--- src/rtl/spmv_pkg.sv ---
// spmv_pkg: shared types and constants for the SpMV multiply scheduler.
//   - sched_state_e : scheduler FSM states (IDLE, RUN, DRAIN, DONE)
//   - FP16_W        : fp16 operand/product width
//   - prod_entry_t  : tagged product {data, row, last} at the default row-tag width
//   - inflight_cnt  : number of occupied multiply pipeline stages (0..2)
package spmv_pkg;

  localparam int FP16_W    = 16;
  localparam int ROW_W_DEF = 12;

  typedef enum logic [1:0] {
    IDLE  = 2'd0,
    RUN   = 2'd1,
    DRAIN = 2'd2,
    DONE  = 2'd3
  } sched_state_e;

  typedef struct packed {
    logic [FP16_W-1:0]    data;
    logic [ROW_W_DEF-1:0] row;
    logic                 last;
  } prod_entry_t;

  function automatic logic [1:0] inflight_cnt(input logic s1_valid, input logic s2_valid);
    return {1'b0, s1_valid} + {1'b0, s2_valid};
  endfunction

endpackage

--- src/rtl/spmv_mul_scheduler_if.sv ---
// spmv_mul_scheduler_if: bundle of the scheduler's data-path buses.
//   nnz_*  : CSR nonzero stream (valid/ready handshake)
//   vec_*  : synchronous-read dense-vector RAM port
//   mul_*  : operands to / result from the one-cycle fp16 multiplier
//   prod_* : tagged product stream to the row accumulator (valid/ready)
// Modports: slave = scheduler side, master = environment side.
interface spmv_mul_scheduler_if
  import spmv_pkg::*;
#(
  parameter int COL_W = 10,
  parameter int ROW_W = 12
);
  logic              nnz_valid;
  logic              nnz_ready;
  logic [FP16_W-1:0] nnz_value;
  logic [COL_W-1:0]  nnz_col;
  logic              nnz_last;

  logic              vec_rd_en;
  logic [COL_W-1:0]  vec_rd_addr;
  logic [FP16_W-1:0] vec_rd_data;

  logic [FP16_W-1:0] mul_vector;
  logic [FP16_W-1:0] mul_value;
  logic [FP16_W-1:0] mul_result;

  logic              prod_valid;
  logic              prod_ready;
  logic [FP16_W-1:0] prod_data;
  logic [ROW_W-1:0]  prod_row;
  logic              prod_last;

  modport slave (
    input  nnz_valid, nnz_value, nnz_col, nnz_last,
    output nnz_ready,
    output vec_rd_en, vec_rd_addr,
    input  vec_rd_data,
    output mul_vector, mul_value,
    input  mul_result,
    output prod_valid, prod_data, prod_row, prod_last,
    input  prod_ready
  );

  modport master (
    output nnz_valid, nnz_value, nnz_col, nnz_last,
    input  nnz_ready,
    input  vec_rd_en, vec_rd_addr,
    output vec_rd_data,
    input  mul_vector, mul_value,
    output mul_result,
    input  prod_valid, prod_data, prod_row, prod_last,
    output prod_ready
  );
endinterface

--- src/rtl/spmv_prod_fifo.sv ---
// spmv_prod_fifo: synchronous FIFO holding tagged products.
// Ports:
//   i_clk, i_rstn : clock, asynchronous active-low reset
//   clr           : synchronous flush (pointers and count to zero)
//   push, din     : write request and entry (dropped only if full with no pop)
//   pop           : read request (ignored when empty)
//   dout, valid   : head entry (zero when empty) and non-empty flag
//   count         : current occupancy 0..DEPTH
// DEPTH must be a power of two so pointers wrap naturally.
module spmv_prod_fifo
  import spmv_pkg::*;
#(
  parameter int  DEPTH   = 4,
  parameter type entry_t = prod_entry_t
) (
  input  logic                   i_clk,
  input  logic                   i_rstn,
  input  logic                   clr,
  input  logic                   push,
  input  entry_t                 din,
  input  logic                   pop,
  output entry_t                 dout,
  output logic                   valid,
  output logic [$clog2(DEPTH):0] count
);
  localparam int PTR_W = $clog2(DEPTH);

  entry_t           mem_q [DEPTH];
  entry_t           mem_d [DEPTH];
  logic [PTR_W-1:0] rd_ptr_q, rd_ptr_d;
  logic [PTR_W-1:0] wr_ptr_q, wr_ptr_d;
  logic [PTR_W:0]   count_q, count_d;
  logic             full_s, pop_ok_s, push_ok_s;

  // Next-state for storage, pointers and occupancy.
  always_comb begin
    mem_d     = mem_q;
    rd_ptr_d  = rd_ptr_q;
    wr_ptr_d  = wr_ptr_q;
    count_d   = count_q;
    full_s    = (count_q == (PTR_W+1)'(DEPTH));
    pop_ok_s  = pop & (count_q != (PTR_W+1)'(0));
    // A full FIFO still accepts a write when the head leaves in the same cycle.
    push_ok_s = push & (~full_s | pop_ok_s);
    if (clr) begin
      rd_ptr_d = '0;
      wr_ptr_d = '0;
      count_d  = '0;
    end else begin
      if (push_ok_s) begin
        mem_d[wr_ptr_q] = din;
        wr_ptr_d        = wr_ptr_q + PTR_W'(1);
      end else begin
        wr_ptr_d = wr_ptr_q;
      end
      if (pop_ok_s) begin
        rd_ptr_d = rd_ptr_q + PTR_W'(1);
      end else begin
        rd_ptr_d = rd_ptr_q;
      end
      case ({push_ok_s, pop_ok_s})
        2'b10:   count_d = count_q + (PTR_W+1)'(1);
        2'b01:   count_d = count_q - (PTR_W+1)'(1);
        default: count_d = count_q;
      endcase
    end
  end

  // FIFO state registers.
  always_ff @(posedge i_clk or negedge i_rstn) begin
    if (!i_rstn) begin
      for (int i = 0; i < DEPTH; i++) begin
        mem_q[i] <= '0;
      end
      rd_ptr_q <= '0;
      wr_ptr_q <= '0;
      count_q  <= '0;
    end else begin
      mem_q    <= mem_d;
      rd_ptr_q <= rd_ptr_d;
      wr_ptr_q <= wr_ptr_d;
      count_q  <= count_d;
    end
  end

  assign valid = (count_q != (PTR_W+1)'(0));
  assign dout  = valid ? mem_q[rd_ptr_q] : '0;
  assign count = count_q;

endmodule

--- src/rtl/spmv_mul_scheduler.sv ---
// spmv_mul_scheduler: sequences CSR nonzeros through vector fetch and the
// external one-cycle fp16 multiplier, tagging each product with its row and
// buffering it for the row accumulator.
// Ports:
//   i_clk, i_rstn     : clock, asynchronous active-low reset
//   start, nnz_total  : begin a pass of nnz_total nonzeros (sampled in IDLE)
//   busy, done        : pass in progress (RUN/DRAIN); one-cycle completion pulse
//   bus (slave)       : nnz stream, vector RAM, multiplier and product buses
//   perf_cycles/stalls: present only when SPMV_SCHED_PERF_CNT_EN is defined
// Issue uses credits: a nonzero is accepted only if the FIFO has room for it
// counting products still inside the multiply pipeline, because the
// multiplier cannot stall.
module spmv_mul_scheduler
  import spmv_pkg::*;
#(
  parameter int COL_W      = 10,
  parameter int ROW_W      = 12,
  parameter int CNT_W      = 16,
  parameter int FIFO_DEPTH = 4
) (
  input  logic             i_clk,
  input  logic             i_rstn,
  input  logic             start,
  input  logic [CNT_W-1:0] nnz_total,
  output logic             busy,
  output logic             done,
`ifdef SPMV_SCHED_PERF_CNT_EN
  output logic [31:0]      perf_cycles,
  output logic [31:0]      perf_stalls,
`endif
  spmv_mul_scheduler_if.slave bus
);
  localparam int PTR_W = $clog2(FIFO_DEPTH);
  localparam int OCC_W = PTR_W + 2;

  typedef struct packed {
    logic [FP16_W-1:0] data;
    logic [ROW_W-1:0]  row;
    logic              last;
  } prod_ent_t;

  sched_state_e      state_q, state_d;
  logic [CNT_W-1:0]  total_q, total_d;
  logic [CNT_W-1:0]  issued_q, issued_d;
  logic [ROW_W-1:0]  row_q, row_d;
  logic              s1_valid_q, s1_valid_d;
  logic [FP16_W-1:0] s1_value_q, s1_value_d;
  logic [ROW_W-1:0]  s1_row_q, s1_row_d;
  logic              s1_last_q, s1_last_d;
  logic              s2_valid_q, s2_valid_d;
  logic [ROW_W-1:0]  s2_row_q, s2_row_d;
  logic              s2_last_q, s2_last_d;

  logic              start_acc_s, nnz_ready_s, hs_s, pop_s;
  logic [1:0]        inflight_s;
  logic [OCC_W-1:0]  occ_s;
  logic              fifo_valid_s;
  logic [PTR_W:0]    fifo_count_s;
  prod_ent_t         push_ent_s, head_s;

  // Handshake qualification and credit check.
  always_comb begin
    start_acc_s = (state_q == IDLE) & start;
    inflight_s  = inflight_cnt(s1_valid_q, s2_valid_q);
    occ_s       = OCC_W'(fifo_count_s) + OCC_W'(inflight_s);
    nnz_ready_s = (state_q == RUN) & (issued_q < total_q) & (occ_s < OCC_W'(FIFO_DEPTH));
    hs_s        = bus.nnz_valid & nnz_ready_s;
    pop_s       = fifo_valid_s & bus.prod_ready;
    push_ent_s  = '{data: bus.mul_result, row: s2_row_q, last: s2_last_q};
  end

  // FSM next state.
  always_comb begin
    state_d = state_q;
    case (state_q)
      IDLE: begin
        if (start) state_d = RUN;
        else       state_d = IDLE;
      end
      RUN: begin
        if (issued_q == total_q) state_d = DRAIN;
        else                     state_d = RUN;
      end
      DRAIN: begin
        // Leave as the last product pops so done follows that pop directly.
        if ((inflight_s == 2'd0) &&
            ((fifo_count_s == (PTR_W+1)'(0)) ||
             ((fifo_count_s == (PTR_W+1)'(1)) && pop_s))) begin
          state_d = DONE;
        end else begin
          state_d = DRAIN;
        end
      end
      DONE:    state_d = IDLE;
      default: state_d = IDLE;
    endcase
  end

  // Pass counters and the two multiply pipeline stages.
  always_comb begin
    total_d    = total_q;
    issued_d   = issued_q;
    row_d      = row_q;
    if (start_acc_s) begin
      total_d  = nnz_total;
      issued_d = '0;
      row_d    = '0;
    end else if (hs_s) begin
      issued_d = issued_q + CNT_W'(1);
      if (bus.nnz_last) row_d = row_q + ROW_W'(1);
      else              row_d = row_q;
    end else begin
      issued_d = issued_q;
      row_d    = row_q;
    end
    // Stage 1: operands captured on the handshake, vector word arrives next cycle.
    s1_valid_d = hs_s;
    s1_value_d = hs_s ? bus.nnz_value : 16'h0000;
    s1_row_d   = hs_s ? row_q : '0;
    s1_last_d  = hs_s & bus.nnz_last;
    // Stage 2: tag travels alongside the multiplier's registered result.
    s2_valid_d = s1_valid_q;
    s2_row_d   = s1_row_q;
    s2_last_d  = s1_last_q;
  end

  // Scheduler state registers.
  always_ff @(posedge i_clk or negedge i_rstn) begin
    if (!i_rstn) begin
      state_q    <= IDLE;
      total_q    <= '0;
      issued_q   <= '0;
      row_q      <= '0;
      s1_valid_q <= 1'b0;
      s1_value_q <= 16'h0000;
      s1_row_q   <= '0;
      s1_last_q  <= 1'b0;
      s2_valid_q <= 1'b0;
      s2_row_q   <= '0;
      s2_last_q  <= 1'b0;
    end else begin
      state_q    <= state_d;
      total_q    <= total_d;
      issued_q   <= issued_d;
      row_q      <= row_d;
      s1_valid_q <= s1_valid_d;
      s1_value_q <= s1_value_d;
      s1_row_q   <= s1_row_d;
      s1_last_q  <= s1_last_d;
      s2_valid_q <= s2_valid_d;
      s2_row_q   <= s2_row_d;
      s2_last_q  <= s2_last_d;
    end
  end

  spmv_prod_fifo #(
    .DEPTH   (FIFO_DEPTH),
    .entry_t (prod_ent_t)
  ) u_fifo (
    .i_clk  (i_clk),
    .i_rstn (i_rstn),
    .clr    (start_acc_s),
    .push   (s2_valid_q),
    .din    (push_ent_s),
    .pop    (pop_s),
    .dout   (head_s),
    .valid  (fifo_valid_s),
    .count  (fifo_count_s)
  );

`ifdef SPMV_SCHED_PERF_CNT_EN
  logic [31:0] perf_cycles_q, perf_cycles_d;
  logic [31:0] perf_stalls_q, perf_stalls_d;

  // Activity and stall counters; they freeze outside a pass.
  always_comb begin
    perf_cycles_d = perf_cycles_q;
    perf_stalls_d = perf_stalls_q;
    if (start_acc_s) begin
      perf_cycles_d = 32'd0;
      perf_stalls_d = 32'd0;
    end else begin
      if ((state_q == RUN) || (state_q == DRAIN)) perf_cycles_d = perf_cycles_q + 32'd1;
      else                                        perf_cycles_d = perf_cycles_q;
      if ((state_q == RUN) && bus.nnz_valid && !nnz_ready_s) perf_stalls_d = perf_stalls_q + 32'd1;
      else                                                   perf_stalls_d = perf_stalls_q;
    end
  end

  // Performance counter registers.
  always_ff @(posedge i_clk or negedge i_rstn) begin
    if (!i_rstn) begin
      perf_cycles_q <= 32'd0;
      perf_stalls_q <= 32'd0;
    end else begin
      perf_cycles_q <= perf_cycles_d;
      perf_stalls_q <= perf_stalls_d;
    end
  end

  assign perf_cycles = perf_cycles_q;
  assign perf_stalls = perf_stalls_q;
`endif

  assign busy            = (state_q == RUN) || (state_q == DRAIN);
  assign done            = (state_q == DONE);
  assign bus.nnz_ready   = nnz_ready_s;
  assign bus.vec_rd_en   = hs_s;
  assign bus.vec_rd_addr = hs_s ? bus.nnz_col : '0;
  assign bus.mul_vector  = s1_valid_q ? bus.vec_rd_data : 16'h0000;
  assign bus.mul_value   = s1_value_q;
  assign bus.prod_valid  = fifo_valid_s;
  assign bus.prod_data   = head_s.data;
  assign bus.prod_row    = head_s.row;
  assign bus.prod_last   = head_s.last;

endmodule

--- src/flat_wrapper.sv ---
// flat-port wrapper written by rule: the top's interface ports become plain ports
module spmv_mul_scheduler_flat import spmv_pkg::*;
#(
  parameter int COL_W      = 10,
  parameter int ROW_W      = 12,
  parameter int CNT_W      = 16,
  parameter int FIFO_DEPTH = 4
)
  (i_clk, i_rstn, start, nnz_total, busy, done, bus_nnz_valid, bus_nnz_value, bus_nnz_col, bus_nnz_last, bus_nnz_ready, bus_vec_rd_en, bus_vec_rd_addr, bus_vec_rd_data, bus_mul_vector, bus_mul_value, bus_mul_result, bus_prod_valid, bus_prod_data, bus_prod_row, bus_prod_last, bus_prod_ready);
  spmv_mul_scheduler_if #(.COL_W(COL_W), .ROW_W(ROW_W)) bus_i ();
  input  logic i_clk;
  input  logic i_rstn;
  input  logic start;
  input  logic [CNT_W-1:0] nnz_total;
  output logic busy;
  output logic done;
  input wire logic [$bits(bus_i.nnz_valid)-1:0] bus_nnz_valid;
  input wire logic [$bits(bus_i.nnz_value)-1:0] bus_nnz_value;
  input wire logic [$bits(bus_i.nnz_col)-1:0] bus_nnz_col;
  input wire logic [$bits(bus_i.nnz_last)-1:0] bus_nnz_last;
  output wire logic [$bits(bus_i.nnz_ready)-1:0] bus_nnz_ready;
  output wire logic [$bits(bus_i.vec_rd_en)-1:0] bus_vec_rd_en;
  output wire logic [$bits(bus_i.vec_rd_addr)-1:0] bus_vec_rd_addr;
  input wire logic [$bits(bus_i.vec_rd_data)-1:0] bus_vec_rd_data;
  output wire logic [$bits(bus_i.mul_vector)-1:0] bus_mul_vector;
  output wire logic [$bits(bus_i.mul_value)-1:0] bus_mul_value;
  input wire logic [$bits(bus_i.mul_result)-1:0] bus_mul_result;
  output wire logic [$bits(bus_i.prod_valid)-1:0] bus_prod_valid;
  output wire logic [$bits(bus_i.prod_data)-1:0] bus_prod_data;
  output wire logic [$bits(bus_i.prod_row)-1:0] bus_prod_row;
  output wire logic [$bits(bus_i.prod_last)-1:0] bus_prod_last;
  input wire logic [$bits(bus_i.prod_ready)-1:0] bus_prod_ready;
  assign bus_i.nnz_valid = bus_nnz_valid;
  assign bus_i.nnz_value = bus_nnz_value;
  assign bus_i.nnz_col = bus_nnz_col;
  assign bus_i.nnz_last = bus_nnz_last;
  assign bus_nnz_ready = bus_i.nnz_ready;
  assign bus_vec_rd_en = bus_i.vec_rd_en;
  assign bus_vec_rd_addr = bus_i.vec_rd_addr;
  assign bus_i.vec_rd_data = bus_vec_rd_data;
  assign bus_mul_vector = bus_i.mul_vector;
  assign bus_mul_value = bus_i.mul_value;
  assign bus_i.mul_result = bus_mul_result;
  assign bus_prod_valid = bus_i.prod_valid;
  assign bus_prod_data = bus_i.prod_data;
  assign bus_prod_row = bus_i.prod_row;
  assign bus_prod_last = bus_i.prod_last;
  assign bus_i.prod_ready = bus_prod_ready;
  spmv_mul_scheduler #(.COL_W(COL_W), .ROW_W(ROW_W), .CNT_W(CNT_W), .FIFO_DEPTH(FIFO_DEPTH)) u_core (.i_clk(i_clk), .i_rstn(i_rstn), .start(start), .nnz_total(nnz_total), .busy(busy), .done(done), .bus(bus_i));
endmodule
--- config.mk ---
export PLATFORM = ihp-sg13g2
export DESIGN_NAME = spmv_mul_scheduler_flat
export DESIGN_NICKNAME = d
export VERILOG_FILES = /design/src/rtl/spmv_pkg.sv /design/src/rtl/spmv_mul_scheduler_if.sv /design/src/rtl/spmv_prod_fifo.sv /design/src/rtl/spmv_mul_scheduler.sv /design/src/flat_wrapper.sv
export SDC_FILE = /design/constraint.sdc
export NUM_CORES = 1
export LEC_CHECK = 0
export BUFFER_PORTS_ARGS = -buffer_cell sg13g2_buf_2
export CAP_MARGIN = 5
export CORE_UTILIZATION = 58
export CTS_BUF_LIST = sg13g2_buf_4
export DETAILED_ROUTE_END_ITERATION = 7
export GPL_ROUTABILITY_DRIVEN = 1
export MAX_ROUTING_LAYER = Metal4
export PLACE_DENSITY = 0.85
export SKIP_LAST_GASP = 1
export SLEW_MARGIN = 20
export SYNTH_ARGS = -nofsm -noshare
export SYNTH_HDL_FRONTEND = slang
export SYNTH_SLANG_ARGS = --single-unit
--- constraint.sdc ---
create_clock -name i_clk -period 1.8 [get_ports i_clk]
set_clock_uncertainty 0.2 [all_clocks]
set_input_delay 0.09 -clock i_clk [delete_from_list [all_inputs] [get_ports i_clk]]
set_output_delay 0.09 -clock i_clk [all_outputs]
set_load 0.02 [all_outputs]
# ---- Word-level counts from Yosys, hierarchy flattened
# Index checks and enable logic that the tools add are counted.
dict set report op_classes {
  bitwise 13
  reduce_logical 16
  addsub 8
  magnitude_cmp 5
  n_mux 26
  n_eq_ne 8
}
# operator count
set op_table {}
lappend op_table {{$bwmux 116} 1}
lappend op_table {{$mux 29} 4}
lappend op_table {{$mux 16} 4}
lappend op_table {{$bmux 29 s2} 1}
lappend op_table {{$demux 29 s2} 1}
lappend op_table {{$mux 12} 4}
lappend op_table {{$add 16x1->16 const B} 1}
lappend op_table {{$eq 16x16->1} 1}
lappend op_table {{$lt 16x16->1} 1}
lappend op_table {{$add 12x1->12 const B} 1}
lappend op_table {{$mux 10} 1}
lappend op_table {{$mux 2} 5}
lappend op_table {{$and 1x1->1} 8}
lappend op_table {{$pmux 2 s4} 1}
lappend op_table {{$reduce_bool 2->1} 4}
lappend op_table {{$eq 2x2->1 const B} 3}
lappend op_table {{$ge 3x3->1 const B} 2}
lappend op_table {{$not 2->3} 2}
lappend op_table {{$pmux 3 s2} 1}
lappend op_table {{$reduce_bool 3->1} 2}
lappend op_table {{$add 2x1->2 const B} 2}
lappend op_table {{$add 3x2->4} 1}
lappend op_table {{$eq 2x1->1 const B} 2}
lappend op_table {{$logic_not 2->1} 2}
lappend op_table {{15 further kinds} 21}
dict set report totals {
  out_inout_bits 76
  ff_bits 213
  elab_cells 102
  input_bits 80
}

# ---- Depth between registers and ports, before layout
# Gate-level depths: netlist of the first run.
dict set report logic_depth {
  depth_word 8
  mapped_depth 12
  depth_no_buf 7
}

# ---- Cells and area by module
# Synthesis of the first run repeated with hierarchy kept, for this count alone.
dict set report hier_totals {
  cells_unflattened 771
  hier_area_um2 17846.4
}
# module seq_area_each_um2 cells_each area_per_inst_um2 n_inst
set modules_own_cells {}
lappend modules_own_cells {spmv_prod_fifo 6025.6 368 10211.4 1}
lappend modules_own_cells {spmv_mul_scheduler 4409.0 403 7635.0 1}

# ---- Least setup slack after synthesis of the first run
# No wires, ideal clock.
dict set report synth_path {
  path_type {register -> register}
  startpoint {reg u_core.issued_q[14]}
  endpoint {reg u_core.s1_row_q[7]}
  t_arrival_ns 1.331
  n_path_buf 4
  required_time_ns 1.483
  setup_time_ns 0.117
  period_less_slack_ns 1.648
  path_stages_with_launch 12
  path_slack_ns 0.152
  path_cell_list {dfrbpq_1 > xnor2_1 > and2_1 > nand4_1 > nor4_2 > a221oi_1 > buf_4 > and2_1 > buf_4 > buf_8 > buf_16 > and2_1}
}
dict set report synth_via {
  elab_chain_cells 5
}
# item line
set synth_lines {}
lappend synth_lines {{start: declaration} spmv_mul_scheduler.sv:44} ;# logic [CNT_W-1:0] issued_q, issued_d;
lappend synth_lines {{start signal: assignment} spmv_mul_scheduler.sv:144} ;# issued_q <= issued_d;
lappend synth_lines {{$lt 16x16->1} spmv_mul_scheduler.sv:66} ;# nnz_ready_s = (state_q == RUN) & (issued_q < total_q) & (occ_s < OCC_W'(FIFO_DEPTH));
lappend synth_lines {{$and 1x1->1 (2 in a row)} spmv_mul_scheduler.sv:66}
lappend synth_lines {{$and 1x1->1} spmv_mul_scheduler.sv:67} ;# hs_s = bus.nnz_valid & nnz_ready_s;
lappend synth_lines {{$mux 12} spmv_mul_scheduler.sv:119} ;# s1_row_d = hs_s ? row_q : '0;
lappend synth_lines {{via u_core.s1_row_d[7]} spmv_mul_scheduler.sv:48} ;# logic [ROW_W-1:0] s1_row_q, s1_row_d;
lappend synth_lines {{end signal: assignment} spmv_mul_scheduler.sv:148} ;# s1_row_q <= s1_row_d;
lappend synth_lines {{end: declaration} spmv_mul_scheduler.sv:48}
# The timed path passes the listed nets, and every way through them passes these cells.
# A chain may end at the register's enable or synchronous reset.

# ---- Worst setup path in the final report of the first run
dict set report layout_path {
  startpoint {reg u_core.total_q[4]}
  endpoint {out bus_vec_rd_addr[7]}
}
dict set report layout_via {
  elab_chain_cells 5
}
# item line
set layout_lines {}
lappend layout_lines {{start: declaration} spmv_mul_scheduler.sv:43} ;# logic [CNT_W-1:0] total_q, total_d;
lappend layout_lines {{start signal: assignment} spmv_mul_scheduler.sv:143} ;# total_q <= total_d;
lappend layout_lines {{$lt 16x16->1} spmv_mul_scheduler.sv:66}
lappend layout_lines {{$and 1x1->1 (2 in a row)} spmv_mul_scheduler.sv:66}
lappend layout_lines {{$and 1x1->1} spmv_mul_scheduler.sv:67}
lappend layout_lines {{$mux 10} spmv_mul_scheduler.sv:209} ;# assign bus.vec_rd_addr = hs_s ? bus.nnz_col : '0;
lappend layout_lines {{end: declaration} flat_wrapper.sv:23} ;# output wire logic [$bits(bus_i.vec_rd_addr)-1:0] bus_vec_rd_addr;
# Every way passes these cells.

==> metrics list, run 1 <==
* Die Footprint: 0.0445 sq mm
- Power density normalized to cell area: a little over 700 mW/mm^2
- The number of nets in the synthesized netlist is between 800 and 900.
- No sink is reached through more buffers than the 3 on the longest clock path.
* Top cells by count, synth: dfrbpq_1 (213), mux2_1 (151), and2_1 (87)
- Hold violation count in the final report: 0
- In the final timing run, aggregate negative setup slack is -2.77 ns.
* Critical path's most frequent cell: buf_8
- Summing all multi-input logic gate instances after layout gives about 0.0069 sq mm.
- Across the run, the number of max-cap violations was 0.
* Result of the run: finished, violations left
- The H-tree was split into 3 levels.
- Tapcells: 0
* Most instantiated library cell after synthesis: dfrbpq_1
* Post-layout instance area: 0.0224 sq mm
- Layout cell share with drive strength beyond 1: 0.234
- WHS: 0.000231 ns
- Share of total power in the clock network: 0.134
- CP max stage cell: dfrbpq_2
- CTS Buf Count: 45
- Total net switching power: 3.69 mW
- The largest total area in the synthesized netlist belongs to dfrbpq_1.
- For this configuration, the core starts out at a cell density of 0.588.
- The final layout contains 1,239 nets.
- TritonCTS built the clock tree.
- Worst setup path class: register to primary output
- 0 antenna diodes ended up in the layout.
- The critical path contains buffers and inverters numbering 4 combined.
- Die Y-Extent: 211 um
- During I/O placement, the number of pins put on the boundary was 156.
- The tree is rooted in a buf_4.
- From synthesis to final layout, the design area changed by 24.7%.
* Maximum vdd ir drop: roughly 8.0 mV
- Cell area after placement: 0.0199 sq mm
* Max-fanout violation count: 0
- Summed over all layers, the routed wires come to 32.9 mm.
- Measured against its own limit, the worst slew margin works out to 0.905.
- Violated checks: negative setup slack
- Upper clock frequency limit: 0.484 GHz
- Synthesized area: 0.0180 sq mm
- Prior to clock tree synthesis, the placed netlist has a worst setup slack of -0.00229 ns.
* Vias post-DR: 6,950
- Die extent in x: about 210 um
- Detailed router's first-iteration violation count: 381
- The share of the Yosys chip area taken by registers is 0.581.
- The first global-routing pass estimated slightly above 50 mm of wire.
- Num rows: 46
- Total number of yosys warnings: 1
- Count of unresolved DRC violations after routing: 0
* Final RePlAce weighted congestion: 0.749
- Setup repair after global routing could not meet its margin everywhere.
- Max-slew violation count: 0
* Pin count of the biggest net entering global routing: 9
- Summed over all cells, the static leakage comes to 696 nW.
- Worst-path cell chain: buf_8 -> xor2_1 -> nor4_2 -> nand2_1 -> nor4_2 -> a221oi_1 -> and2_2 -> buf_8 -> buf_16 -> and2_2 -> buf_8
- For the worst-skew pair, the clock arrives at the later sink with an insertion delay of between 0.3 and 0.4 ns.
* Area used by sequential logic in the layout: 0.0104 sq mm
- Share of total power consumed by net switching: 0.230
- Tightest Pin Transition: 0.239 ns
* Number of synthesized register bits: about 210
* Cell internal pwr: about 12 mW
* Initial antenna violation count: 0
* Kind of end point of the critical path: primary output
* Routed wire per std cell: 27.9 um
- In this run the mean area of a mapped cell was 22.7 sq um.
- Via count normalized by instance count: 5.89
* Initial DRT Pass Iterations: 4
- Data arrives at the worst endpoint at 1.78 ns.
* Required time reported for the critical path endpoint: 1.51 ns
* Instance count of the mapped netlist: ~800
- Clock-pin slew was measured on the worst setup and hold paths at 0.05 ns.
- The worst hold path belongs to the class register to register.
- The core region is between 0.03 and 0.04 sq mm.
* Type of origin of the critical path: register
* Synth cell types: 33
* HPWL after detailed placement: 23.6 mm
- The kind of cell with the highest combined delay along the critical path is simple AND/OR/NAND/NOR gates.
* Antenna-violating nets left: 0
* Part of the power in registers: 0.559
- Across all setup checks in the final design, the least slack found is -0.267 ns.
- Final Setup Violations: 16
- Core utilization of the finished layout: 0.733
- Combinational fraction of design power: 0.307
- The total overflow left after global routing is 0.
- In the finished design, the share of the clock period the worst path needs comes to 1.15.
* Number of buffers inserted by port buffering: 155
* Combined global-route utilization of all metal layers: 0.135
- Of the post-synthesis cell area, the dominant cell type holds 0.581.
- Top cells by area, synth: dfrbpq_1 (58%), mux2_1 (15%), mux4_1 (6.2%)
* Leading register cell type out of synthesis: dfrbpq_1
- Filler Cell Count: 1,206
* Longest individual stage delay on the worst path: 0.20 ns
- The clock net in this run drives a total of ~210 sinks.
- Counting I/O delays and the setup requirement, the final critical path takes slightly above 2 ns.
- Critical-path maximum fanout: 8
- The number of global-route vias before repair was about 7,400.
## stage by stage
stage	power (mW)	instances
final	16.0	1179
after CTS	15.9	1165
after floorplan	12.2	791
after global placement	13.4	1023
after global routing	16.7	1179
after detailed placement	13.5	1023
## sequential cells by signal (all words and copies together), names as in the netlist
name                    flops
u_core.u_fifo.count         3
u_core.u_fifo.wr_ptr_q      2
u_core.s1_last_q            1
u_core.u_fifo.rd_ptr_q      2
u_core.total_q             16
u_core.state_q              2
u_core.bus.mul_value       16
u_core.row_q               12
u_core.s2_row_q            12
u_core.s1_valid_q           1
u_core.s2_valid_q           1
u_core.s1_row_q            12
u_core.u_fifo.mem_q       116
u_core.issued_q            16
u_core.s2_last_q            1
## final timing paths
check,from,to,slack [ns],cells past startpoint
hold reg to reg,u_core.s1_row_q[6]$_DFF_PN0_,u_core.s2_row_q[6]$_DFF_PN0_,0.0002,0
min in group asynchronous,i_rstn,u_core.bus.mul_value[6]$_DFF_PN0_,0.17,2
setup reg to reg,u_core.total_q[4]$_DFFE_PN0P_,u_core.bus.mul_value[6]$_DFF_PN0_,-0.04,13
hold / removal,u_core.s1_row_q[6]$_DFF_PN0_,u_core.s2_row_q[6]$_DFF_PN0_,0.0002,0
setup / recovery,u_core.total_q[4]$_DFFE_PN0P_,bus_vec_rd_addr[7],-0.27,11
max in group asynchronous,i_rstn,u_core.u_fifo.mem_q[19]$_DFFE_PN0P_,0.67,5
## power by group through the flow
stage | clock, mW | sequential (mW) | combinational [mW]
finish | 2.14 | 8.96 | 4.92
detailed placement | 0 | 9.04 | 4.49
floorplan | 0 | 8.77 | 3.48
global route | 2.35 | 9.07 | 5.28
global placement | 0 | 8.97 | 4.40
CTS | 2.15 | 8.96 | 4.82
## layout by cell type (no fill, tap or decap), types with 3 or more instances in the layout
cell type and instances:
nand4_1 11, nand2_1 19, a21oi_1 14, and4_1 7
dfrbpq_1 206, buf_1 113, inv_1 31, nand3_1 14
a21o_1 3, or3_1 3, mux2_1 151, nor2b_1 39
a221oi_1 3, dlygate4sd3_1 70, and2_2 7, nor3_1 9
and3_1 4, and2_1 80, o21ai_1 17, nor4_2 4
buf_4 54, nor2_1 43, xnor2_1 10, inv_2 3
xor2_1 4, buf_8 19, dfrbpq_2 7, mux4_1 29
nand2b_1 15, buf_2 174
## layer usage
layer,global-route usage,vias to the layer above,routed length [um]
Metal1,-,3694,-
Metal2,0.259,3122,19200
Metal3,0.139,134,12900
Metal4,0.00417,0,847
Metal5,-,-,0
## area by class of cell
class                           count  area share
Timing Repair Buffer              382       0.183
Inverter                           16     0.00389
Sequential cell                   213       0.467
Clock buffer                       49      0.0318
Multi-Input combinational cell    501       0.310
Clock inverter                     18     0.00462
## cell families (layout without fill, tap and decap cells)
family          after synthesis  after routing  share of synthesized area
buf+inv                      77            465                     0.0367
xor+xnor                     14             14                     0.0113
compound gates               39             39                     0.0213
mux                         180            180                      0.214
simple gates                268            268                      0.136
flops                       213            213                      0.581
## timing repair
| item | CTS | global route |
|---|---|---|
| endpoints found under the hold margin | 132 | 3 |
| setup endpoints to repair | 27 | 151 |
| setup buffers | 8 | 11 |
| hold buffers | 67 | 3 |
| pin swaps | 15 | 15 |
| resized for setup | 31 | 34 |
Note: power is estimated with default switching activity, not from simulation.
==> inputs of run 2 (changes only) <==
--- a/config.mk
+++ b/config.mk
@@ -6,12 +6,12 @@
 export NUM_CORES = 1
 export LEC_CHECK = 0
-export BUFFER_PORTS_ARGS = -buffer_cell sg13g2_buf_2
 export CAP_MARGIN = 5
 export CORE_UTILIZATION = 58
 export CTS_BUF_LIST = sg13g2_buf_4
 export DETAILED_ROUTE_END_ITERATION = 7
+export DONT_BUFFER_PORTS = 1
 export GPL_ROUTABILITY_DRIVEN = 1
 export MAX_ROUTING_LAYER = Metal4
-export PLACE_DENSITY = 0.85
+export PLACE_DENSITY = 0.79
 export SKIP_LAST_GASP = 1
 export SLEW_MARGIN = 20
==> constraint.sdc (replaced) <==
create_clock -name i_clk -period 1.8 [get_ports i_clk]
set_clock_uncertainty 0.2 [all_clocks]
set_input_delay 0.27 -clock i_clk [delete_from_list [all_inputs] [get_ports i_clk]]
set_output_delay 0.27 -clock i_clk [all_outputs]
set_load 0.02 [all_outputs]
==> run 2 against run 1 <==
Clock-buffer cell count stayed put. Non-clock buffer count is 164 lower. Final area is 5.9% lower. The run ends with negative hold slack, max-fanout violations, negative setup slack unresolved. Global-route usage is 0.59 points lower. Final cell count is 14% lower. Core utilization is 4.3 points lower. Worst hold slack worse by 0.16 ns. Die area stayed put. Worst setup slack worse by 0.12 ns. First-iteration DRC count is 24% higher.
==> metrics list, run 2 (synthesis results as in run 1) <==
- The fmax came to 0.458 GHz (was 0.484 GHz).
- The die area came to 0.0445 sq mm (unchanged).
* Initial DRT Pass Iterations: 4 (unchanged)
- The width of the chip is 211 um (unchanged).
- The clock transition at the registers of the reported paths is 0.05 ns (about the same).
* Headroom to the max-slew limit: 0.832 (was 0.905)
- The post-layout worst setup margin is -0.383 ns (was -0.267 ns).
- CTS Buf Count: 46 (was 45)
- Lkg Pwr: 765 nW (was 696 nW)
* Required time reported for the critical path endpoint: 1.33 ns (was 1.51 ns)
- Antenna-violating nets left: 0 (unchanged)
* Tapcells: 0 (unchanged)
* Core outline area: 0.0305 sq mm (unchanged)
- Global-route congestion overflow total: 0 (unchanged)
* Count of H-tree levels built during CTS: 3 (unchanged)
* WHS: -0.160 ns (was 0.000231 ns)
* Clock network latency to the later pin of the worst-skew pair: 0.36 ns (was 0.38 ns)
- Max-slew violation count: 0 (unchanged)
- The number of failing setup endpoints in the final timing report was 32 (was 16).
- The number of violations of the max-capacitance limit was 0 (unchanged).
* Routed wire per std cell: 31.3 um (was 27.9 um)
* Combined global-route utilization of all metal layers: 0.129 (was 0.135)
- Final period demand of the worst path: 2.18 ns (was 2.07 ns)
* Worst setup path class: register to primary output (unchanged)
- The clock sink count came to 213 (unchanged).
* Final RePlAce weighted congestion: 0.846 (was 0.749)
- # IOs: 156 (unchanged)
- Vias post-DR: 6,576 (was 6,950)
- Path type of the worst min-delay path: primary input to register (was register to register)
- The half-perimeter wire length after placement is 22.0 mm (was 23.6 mm).
* Result of the run: finished, violations left (unchanged)
* Total power draw: 16.2 mW (was 16.0 mW)
- The DRC violation count after routing was 0 (unchanged).
- The arrival time of data at the critical path endpoint is 1.71 ns (was 1.78 ns).
- Violated checks: negative hold slack, max-fanout violations, negative setup slack (was negative setup slack)
* Layout cell share with drive strength beyond 1: 0.154 (was 0.234)
- Leading cell type in the layout, fill and taps excluded: dfrbpq_1 (unchanged)
* Area Growth Syn to Fin: 17.3% (was 24.7%)
* Core utilization of the finished layout: 0.690 (was 0.733)
- The period utilization is 1.21 (was 1.15).
- The iteration-0 DRC count of the detailed router is 471 (was 381).
- The count of input and output buffers was 0 (was 155).
- Max-fanout violation count: 2 (was 0)
- Number of flip-flops in the largest register: 116 (unchanged)
* Final net count: 1,076 (was 1,239)
- Type of origin of the critical path: register (unchanged)
* Power density normalized to cell area: 767 mW/mm^2 (was 715 mW/mm^2)
- TritonCTS clock tree: built (unchanged)
- The height of the chip was 211 um (unchanged).
* Final wirelength: 31.9 mm (was 32.9 mm)
- Bufs on Longest Clock Path: 3 (unchanged)
* Tightest Pin Transition: 0.421 ns (was 0.239 ns)
- The effective utilization at floorplan is 0.588 (unchanged).
- Hold violation count in the final report: 177 (was 0)
- Top reg by flops: u_core.u_fifo.mem_q (unchanged)
- Commonest cells after routing, fill and taps aside: dfrbpq_1 (206), mux2_1 (151), buf_1 (88) (was dfrbpq_1 (206), buf_2 (174), mux2_1 (151)).
- The clock root buffer was buf_4 (unchanged).
- Unrepaired setup endpoints after global routing: true (unchanged)
- Kind of end point of the critical path: primary output (unchanged)
- Global-route wire length before repair: 49.5 mm (was 51.5 mm)
* Antenna diodes: 0 (unchanged)
- Critical-path maximum fanout: 6 (was 8)
- The largest net degree at the start of global routing came to 214 (was 9).
* Maximum vdd ir drop: 5.69 mV (was 8.02 mV)
* Num rows: 46 (unchanged)
- Via count normalized by instance count: 6.46 (was 5.89)
- Initial antenna violation count: 0 (unchanged)
- Via count of the first global-routing pass: 6,891 (was 7,433)
run 2: cell types whose count changed in the layout (fill, tap and decap cells not counted), sizes merged:
cell,before,now
dlygate4sd3,70,59
inv,34,37
buf,361,208
run 2: worst paths after layout:
path	end	startpoint	slack, ns	cells past startpoint
hold / removal	u_core.issued_q[8]$_DFFE_PN0P_	bus_nnz_valid	-0.16	2
setup / recovery	bus_vec_rd_addr[5]	u_core.issued_q[4]$_DFFE_PN0P_	-0.38	9
setup reg to reg	u_core.issued_q[6]$_DFFE_PN0P_	u_core.issued_q[4]$_DFFE_PN0P_	-0.19	13
max in group asynchronous	u_core.bus.mul_value[11]$_DFF_PN0_	i_rstn	0.78	1
min in group asynchronous	u_core.row_q[2]$_DFFE_PN0P_	i_rstn	-0.13	0
hold reg to reg	u_core.s2_row_q[8]$_DFF_PN0_	u_core.s1_row_q[8]$_DFF_PN0_	0	0
run 2: through the flow:
step | hold WS (ns) | TNS, ns | instance area [sq um] | std cells | setup WS (ns)
floorplan | -0.0164 | 0 | 18000 | 791 | 0.0164
global placement | -0.0146 | -0.625 | 18600 | 867 | -0.0691
detailed placement | -0.0158 | -3.73 | 18600 | 868 | -0.161
CTS | -0.177 | -4.54 | 20500 | 999 | -0.358
global route | -0.208 | -12.04 | 21100 | 1018 | -0.522
finish | -0.160 | -6.55 | 21100 | 1018 | -0.383
run 2: final cells by class:
type	count	area, sq um
sequential	213	10400
clock inverter	21	125
fill	1253	9470
multi-input combinational	501	6950
clock buffer	49	711
inverter	16	87.1
timing repair buffer	218	2750
run 2: timing repair:
| action | CTS | global route |
|---|---|---|
| hold buffers | 56 | 3 |
| resized for setup | 33 | 54 |
| setup buffers | 5 | 17 |
| pin swaps | 17 | 36 |
| endpoints found under the setup margin | 86 | 152 |
| hold endpoints to repair | 225 | 39 |
| gates cloned | 0 | 0 |
run 2: layer usage:
layer | routed length [um] | global-route usage | vias to the layer above
Metal3 | 13200 | 0.134 | 121
Metal4 | 694 | 0.00179 | 0
Metal2 | 18000 | 0.249 | 3081
Metal5 | 0 | - | -
Metal1 | - | - | 3374
run 2: critical path, stage by stage (launching register included):
cell      delay (ns)
dfrbpq_2        0.20
buf_1           0.08
xor2_1          0.12
nor4_2          0.13
nand2_1         0.09
nor4_2          0.19
a221oi_1        0.18
and2_2          0.16
buf_8           0.09
and2_2          0.11
run 2: power breakdown:
group          total [mW]  internal [mW]  switching (mW)
clock network        2.13           1.04            1.09
registers            9.01           8.36           0.655
logic                5.02           3.07            1.95
total                16.2           12.5            3.70
==> inputs of run 3 (changes only) <==
Clock period 1.8 ns to 2.3 ns, I/O delays scaled along.
==> run 3 against run 2 <==
The flow finishes with violations (negative hold slack). Die area unchanged. Clock-buffer cell count unchanged. Worst hold slack better by 0.091 ns. Sequential share of layout area up 2.9 points. Register-to-register slack better by 0.37 ns. Final cell count down 7.8%. Non-clock buffer count down 80. Total power down 26%. Sequential power down 22%.
==> metrics list, run 3 (synthesis results as in run 1) <==
- The smallest hold slack was -0.0685 ns (was -0.160 ns).
* Unrepaired setup endpoints after global routing: true (unchanged)
- Type of origin of the critical path: register (unchanged)
- The final-report hold violation count was 66 (was 177).
* Core utilization of the finished layout: 0.652 (was 0.690)
- The total stage count of the critical path is 8 (was 9).
- The final cell area excluding filler cells was 0.0199 sq mm (was 0.0211 sq mm).
* Die Footprint: 0.0445 sq mm (unchanged)
- Delay-heaviest family, CP: simple AND/OR/NAND/NOR gates (unchanged)
- The arrival time of data at the critical path endpoint was 1.71 ns (about the same).
- Via count of the first global-routing pass: 6,723 (was 6,891)
* Critical path's most frequent cell: and2_2
- The number of buffers added by the clock tree synthesis step came to 44 (was 46).
- The number of nets with antenna violations after routing came to 0 (unchanged).
- Commonest cells after routing, fill and taps aside: dfrbpq_1 (205), mux2_1 (151), and2_1 (76) (was dfrbpq_1 (206), mux2_1 (151), buf_1 (88)).
* Global-route congestion overflow total: 0 (unchanged)
- Total power draw: 12.0 mW (was 16.2 mW)
- Kind of end point of the critical path: primary output (unchanged)
- Area Growth Syn to Fin: 10.9% (was 17.3%)
- Initial antenna violation count: 0 (unchanged)
- # IOs: 156 (unchanged)
* Die extent in x: 211 um (unchanged)
- Required time reported for the critical path endpoint: 1.75 ns (was 1.33 ns)
* Initial DRT Pass Iterations: 4 (unchanged)
- Maximum vdd ir drop: 5.98 mV (was 5.69 mV)
* CP max stage cell: a221oi_1 (was dfrbpq_2)
- Combined global-route utilization of all metal layers: 0.127 (was 0.129)
- Dividing the final minimum period by the clock period gives 0.981.
- Global-route wire length before repair: 48.2 mm (was 49.5 mm)
- Lkg Pwr: 811 nW (was 765 nW)
- Power density normalized to cell area: 602 mW/mm^2 (was 767 mW/mm^2)
- TritonCTS clock tree: built (unchanged)
- The clock tree buffer depth is 3 (unchanged).
- Number of buffers inserted by port buffering: 0 (unchanged)
- Worst-path cell chain: nor2b_2 -> a21oi_1 -> nor2_2 -> nor4_2 -> a221oi_1 -> and2_2 -> buf_8 -> and2_2 (was buf_1 -> xor2_1 -> nor4_2 -> nand2_1 -> nor4_2 -> a221oi_1 -> and2_2 -> buf_8 -> and2_2)
- Longest individual stage delay on the worst path: 0.22 ns (was 0.20 ns)
- Path type of the worst min-delay path: primary input to async pin (was primary input to register)
- The launching point of the worst reg2reg path is u_core.total_q[9]$_DFFE_PN0P_ (was u_core.issued_q[4]$_DFFE_PN0P_).
- The depth of the worst register-to-register path is 10 (was 13).
* Pin count of the biggest net entering global routing: 199 (was 214)
- Static timing analysis puts the maximum clock frequency at 0.443 GHz.
- Result of the run: finished, violations left (unchanged)
- The last weighted congestion value of the routability-driven placer came to 0.835 (was 0.846).
- Tapcells: 0 (unchanged)
* Routed wire per std cell: 32.7 um (was 31.3 um)
* Clock network latency to the later pin of the worst-skew pair: 0.38 ns (was 0.36 ns)
* HPWL after detailed placement: 21.2 mm (was 22.0 mm)
- Antenna diodes: 0 (unchanged)
- The DRC violation count after routing is 0 (unchanged).
- The number of pins with negative max-slew slack in the final report was 0 (unchanged).
- Count of H-tree levels built during CTS: 3 (unchanged)
- The vias after detailed routing was 6,268 (was 6,576).
* Clock-pin slew on the worst setup and hold paths: 0.04 ns (was 0.05 ns)
- Violated checks: negative hold slack (was negative hold slack, max-fanout violations, negative setup slack)
- Final net count: 994 (was 1,076)
- The measured slew at the worst slew-check pin is 0.608 ns (was 0.421 ns).
* Final wirelength: 30.7 mm (was 31.9 mm)
- The number of fillers in the final layout came to 1,341 (was 1,253).
- Max-fanout violation count: 0 (was 2)
* Leading cell type in the layout, fill and taps excluded: dfrbpq_1 (unchanged)
* Maxcap violations: 0 (unchanged)
- The setup slack of the worst register-to-register path was 0.18 ns (was -0.19 ns).
* Cell area after placement: 0.0179 sq mm (was 0.0186 sq mm)
- The height of the chip came to 211 um (unchanged).
* Critical-path maximum fanout: 8 (was 6)
- Headroom to the max-slew limit: 0.757 (was 0.832)
* Starting utilization of the core area: 0.588 (unchanged)
* Num rows: 46 (unchanged)
* Core outline area: 0.0305 sq mm (unchanged)
- Worst Path Buf+Inv: 1 (was 2)
- The routed design could run at a clock period as short as 2.26 ns.
- R2R Path End: u_core.issued_q[6]$_DFFE_PN0P_ (unchanged)
- The number of flip-flops under the largest register name was 116 (unchanged).
- Clock sink total: 213 (unchanged)
- Master cell of the clock root buffer: buf_4 (unchanged)
- Final setup TNS: 0 ns (was -6.55 ns)
* Final Setup Violations: 0 (was 32)
- The share of cells above drive strength 1 came to 0.100 (was 0.154).
- Worst setup path class: register to primary output (unchanged)
* Top reg by flops: u_core.u_fifo.mem_q (unchanged)
- The iteration-0 DRC count of the detailed router came to 356 (was 471).
- Via count normalized by instance count: 6.68 (was 6.46)
run 3: cell types whose count changed in the layout (fill, tap and decap cells not counted), sizes merged:
cell         previous run  this run
dlygate4sd3            59        57
buf                   208       130
inv                    37        38
run 3: where the power goes:
part	internal [mW]	switching (mW)	total (mW)
clock network	0.814	0.869	1.68
registers	6.54	0.530	7.07
logic	1.89	1.35	3.24
run 3: how the worst max path moves through the flow:
stage	startpoint	end
after floorplan	u_core.issued_q[14]$_DFFE_PN0P_	bus_vec_rd_addr[6]
final	u_core.total_q[9]$_DFFE_PN0P_	bus_vec_rd_addr[5]
after global routing	u_core.issued_q[0]$_DFFE_PN0P_	bus_vec_rd_addr[5]
after detailed placement	u_core.issued_q[14]$_DFFE_PN0P_	u_core.bus.mul_value[4]$_DFF_PN0_
after global placement	u_core.total_q[4]$_DFFE_PN0P_	u_core.row_q[4]$_DFFE_PN0P_
after CTS	u_core.issued_q[14]$_DFFE_PN0P_	bus_vec_rd_addr[5]
run 3: routing by layer:
metal	GRT usage	vias to the layer above	wire [um]
Metal2	0.241	2951	17000
Metal4	0	0	590
Metal1	-	3215	-
Metal3	0.136	102	13100
Metal5	-	-	0
run 3: cell type report:
type	count	area, sq um	area share
sequential	213	10400	0.524
multi-input combinational	501	6930	0.348
timing repair buffer	138	1620	0.0814
clock buffer	49	711	0.0357
clock inverter	22	129	0.00646
inverter	16	87.1	0.00437
run 3: what timing repair did:
| item | 4_1_cts | 5_1_grt |
|---|---|---|
| setup buffers | 7 | 11 |
| gates resized for setup | 19 | 16 |
| pin swaps | 10 | 15 |
| endpoints found under the setup margin | 12 | 12 |
| hold buffers | 56 | 1 |
| endpoints found under the hold margin | 137 | 1 |
| cloned | 0 | 0 |
run 3: through the flow:
step / std cells / worst slack [ns]
after floorplan: 791 / 0.441
after global placement: 790 / 0.249
after detailed placement: 790 / 0.147
after CTS: 924 / -0.00378
after global routing: 939 / -0.110
final: 939 / 0.0440
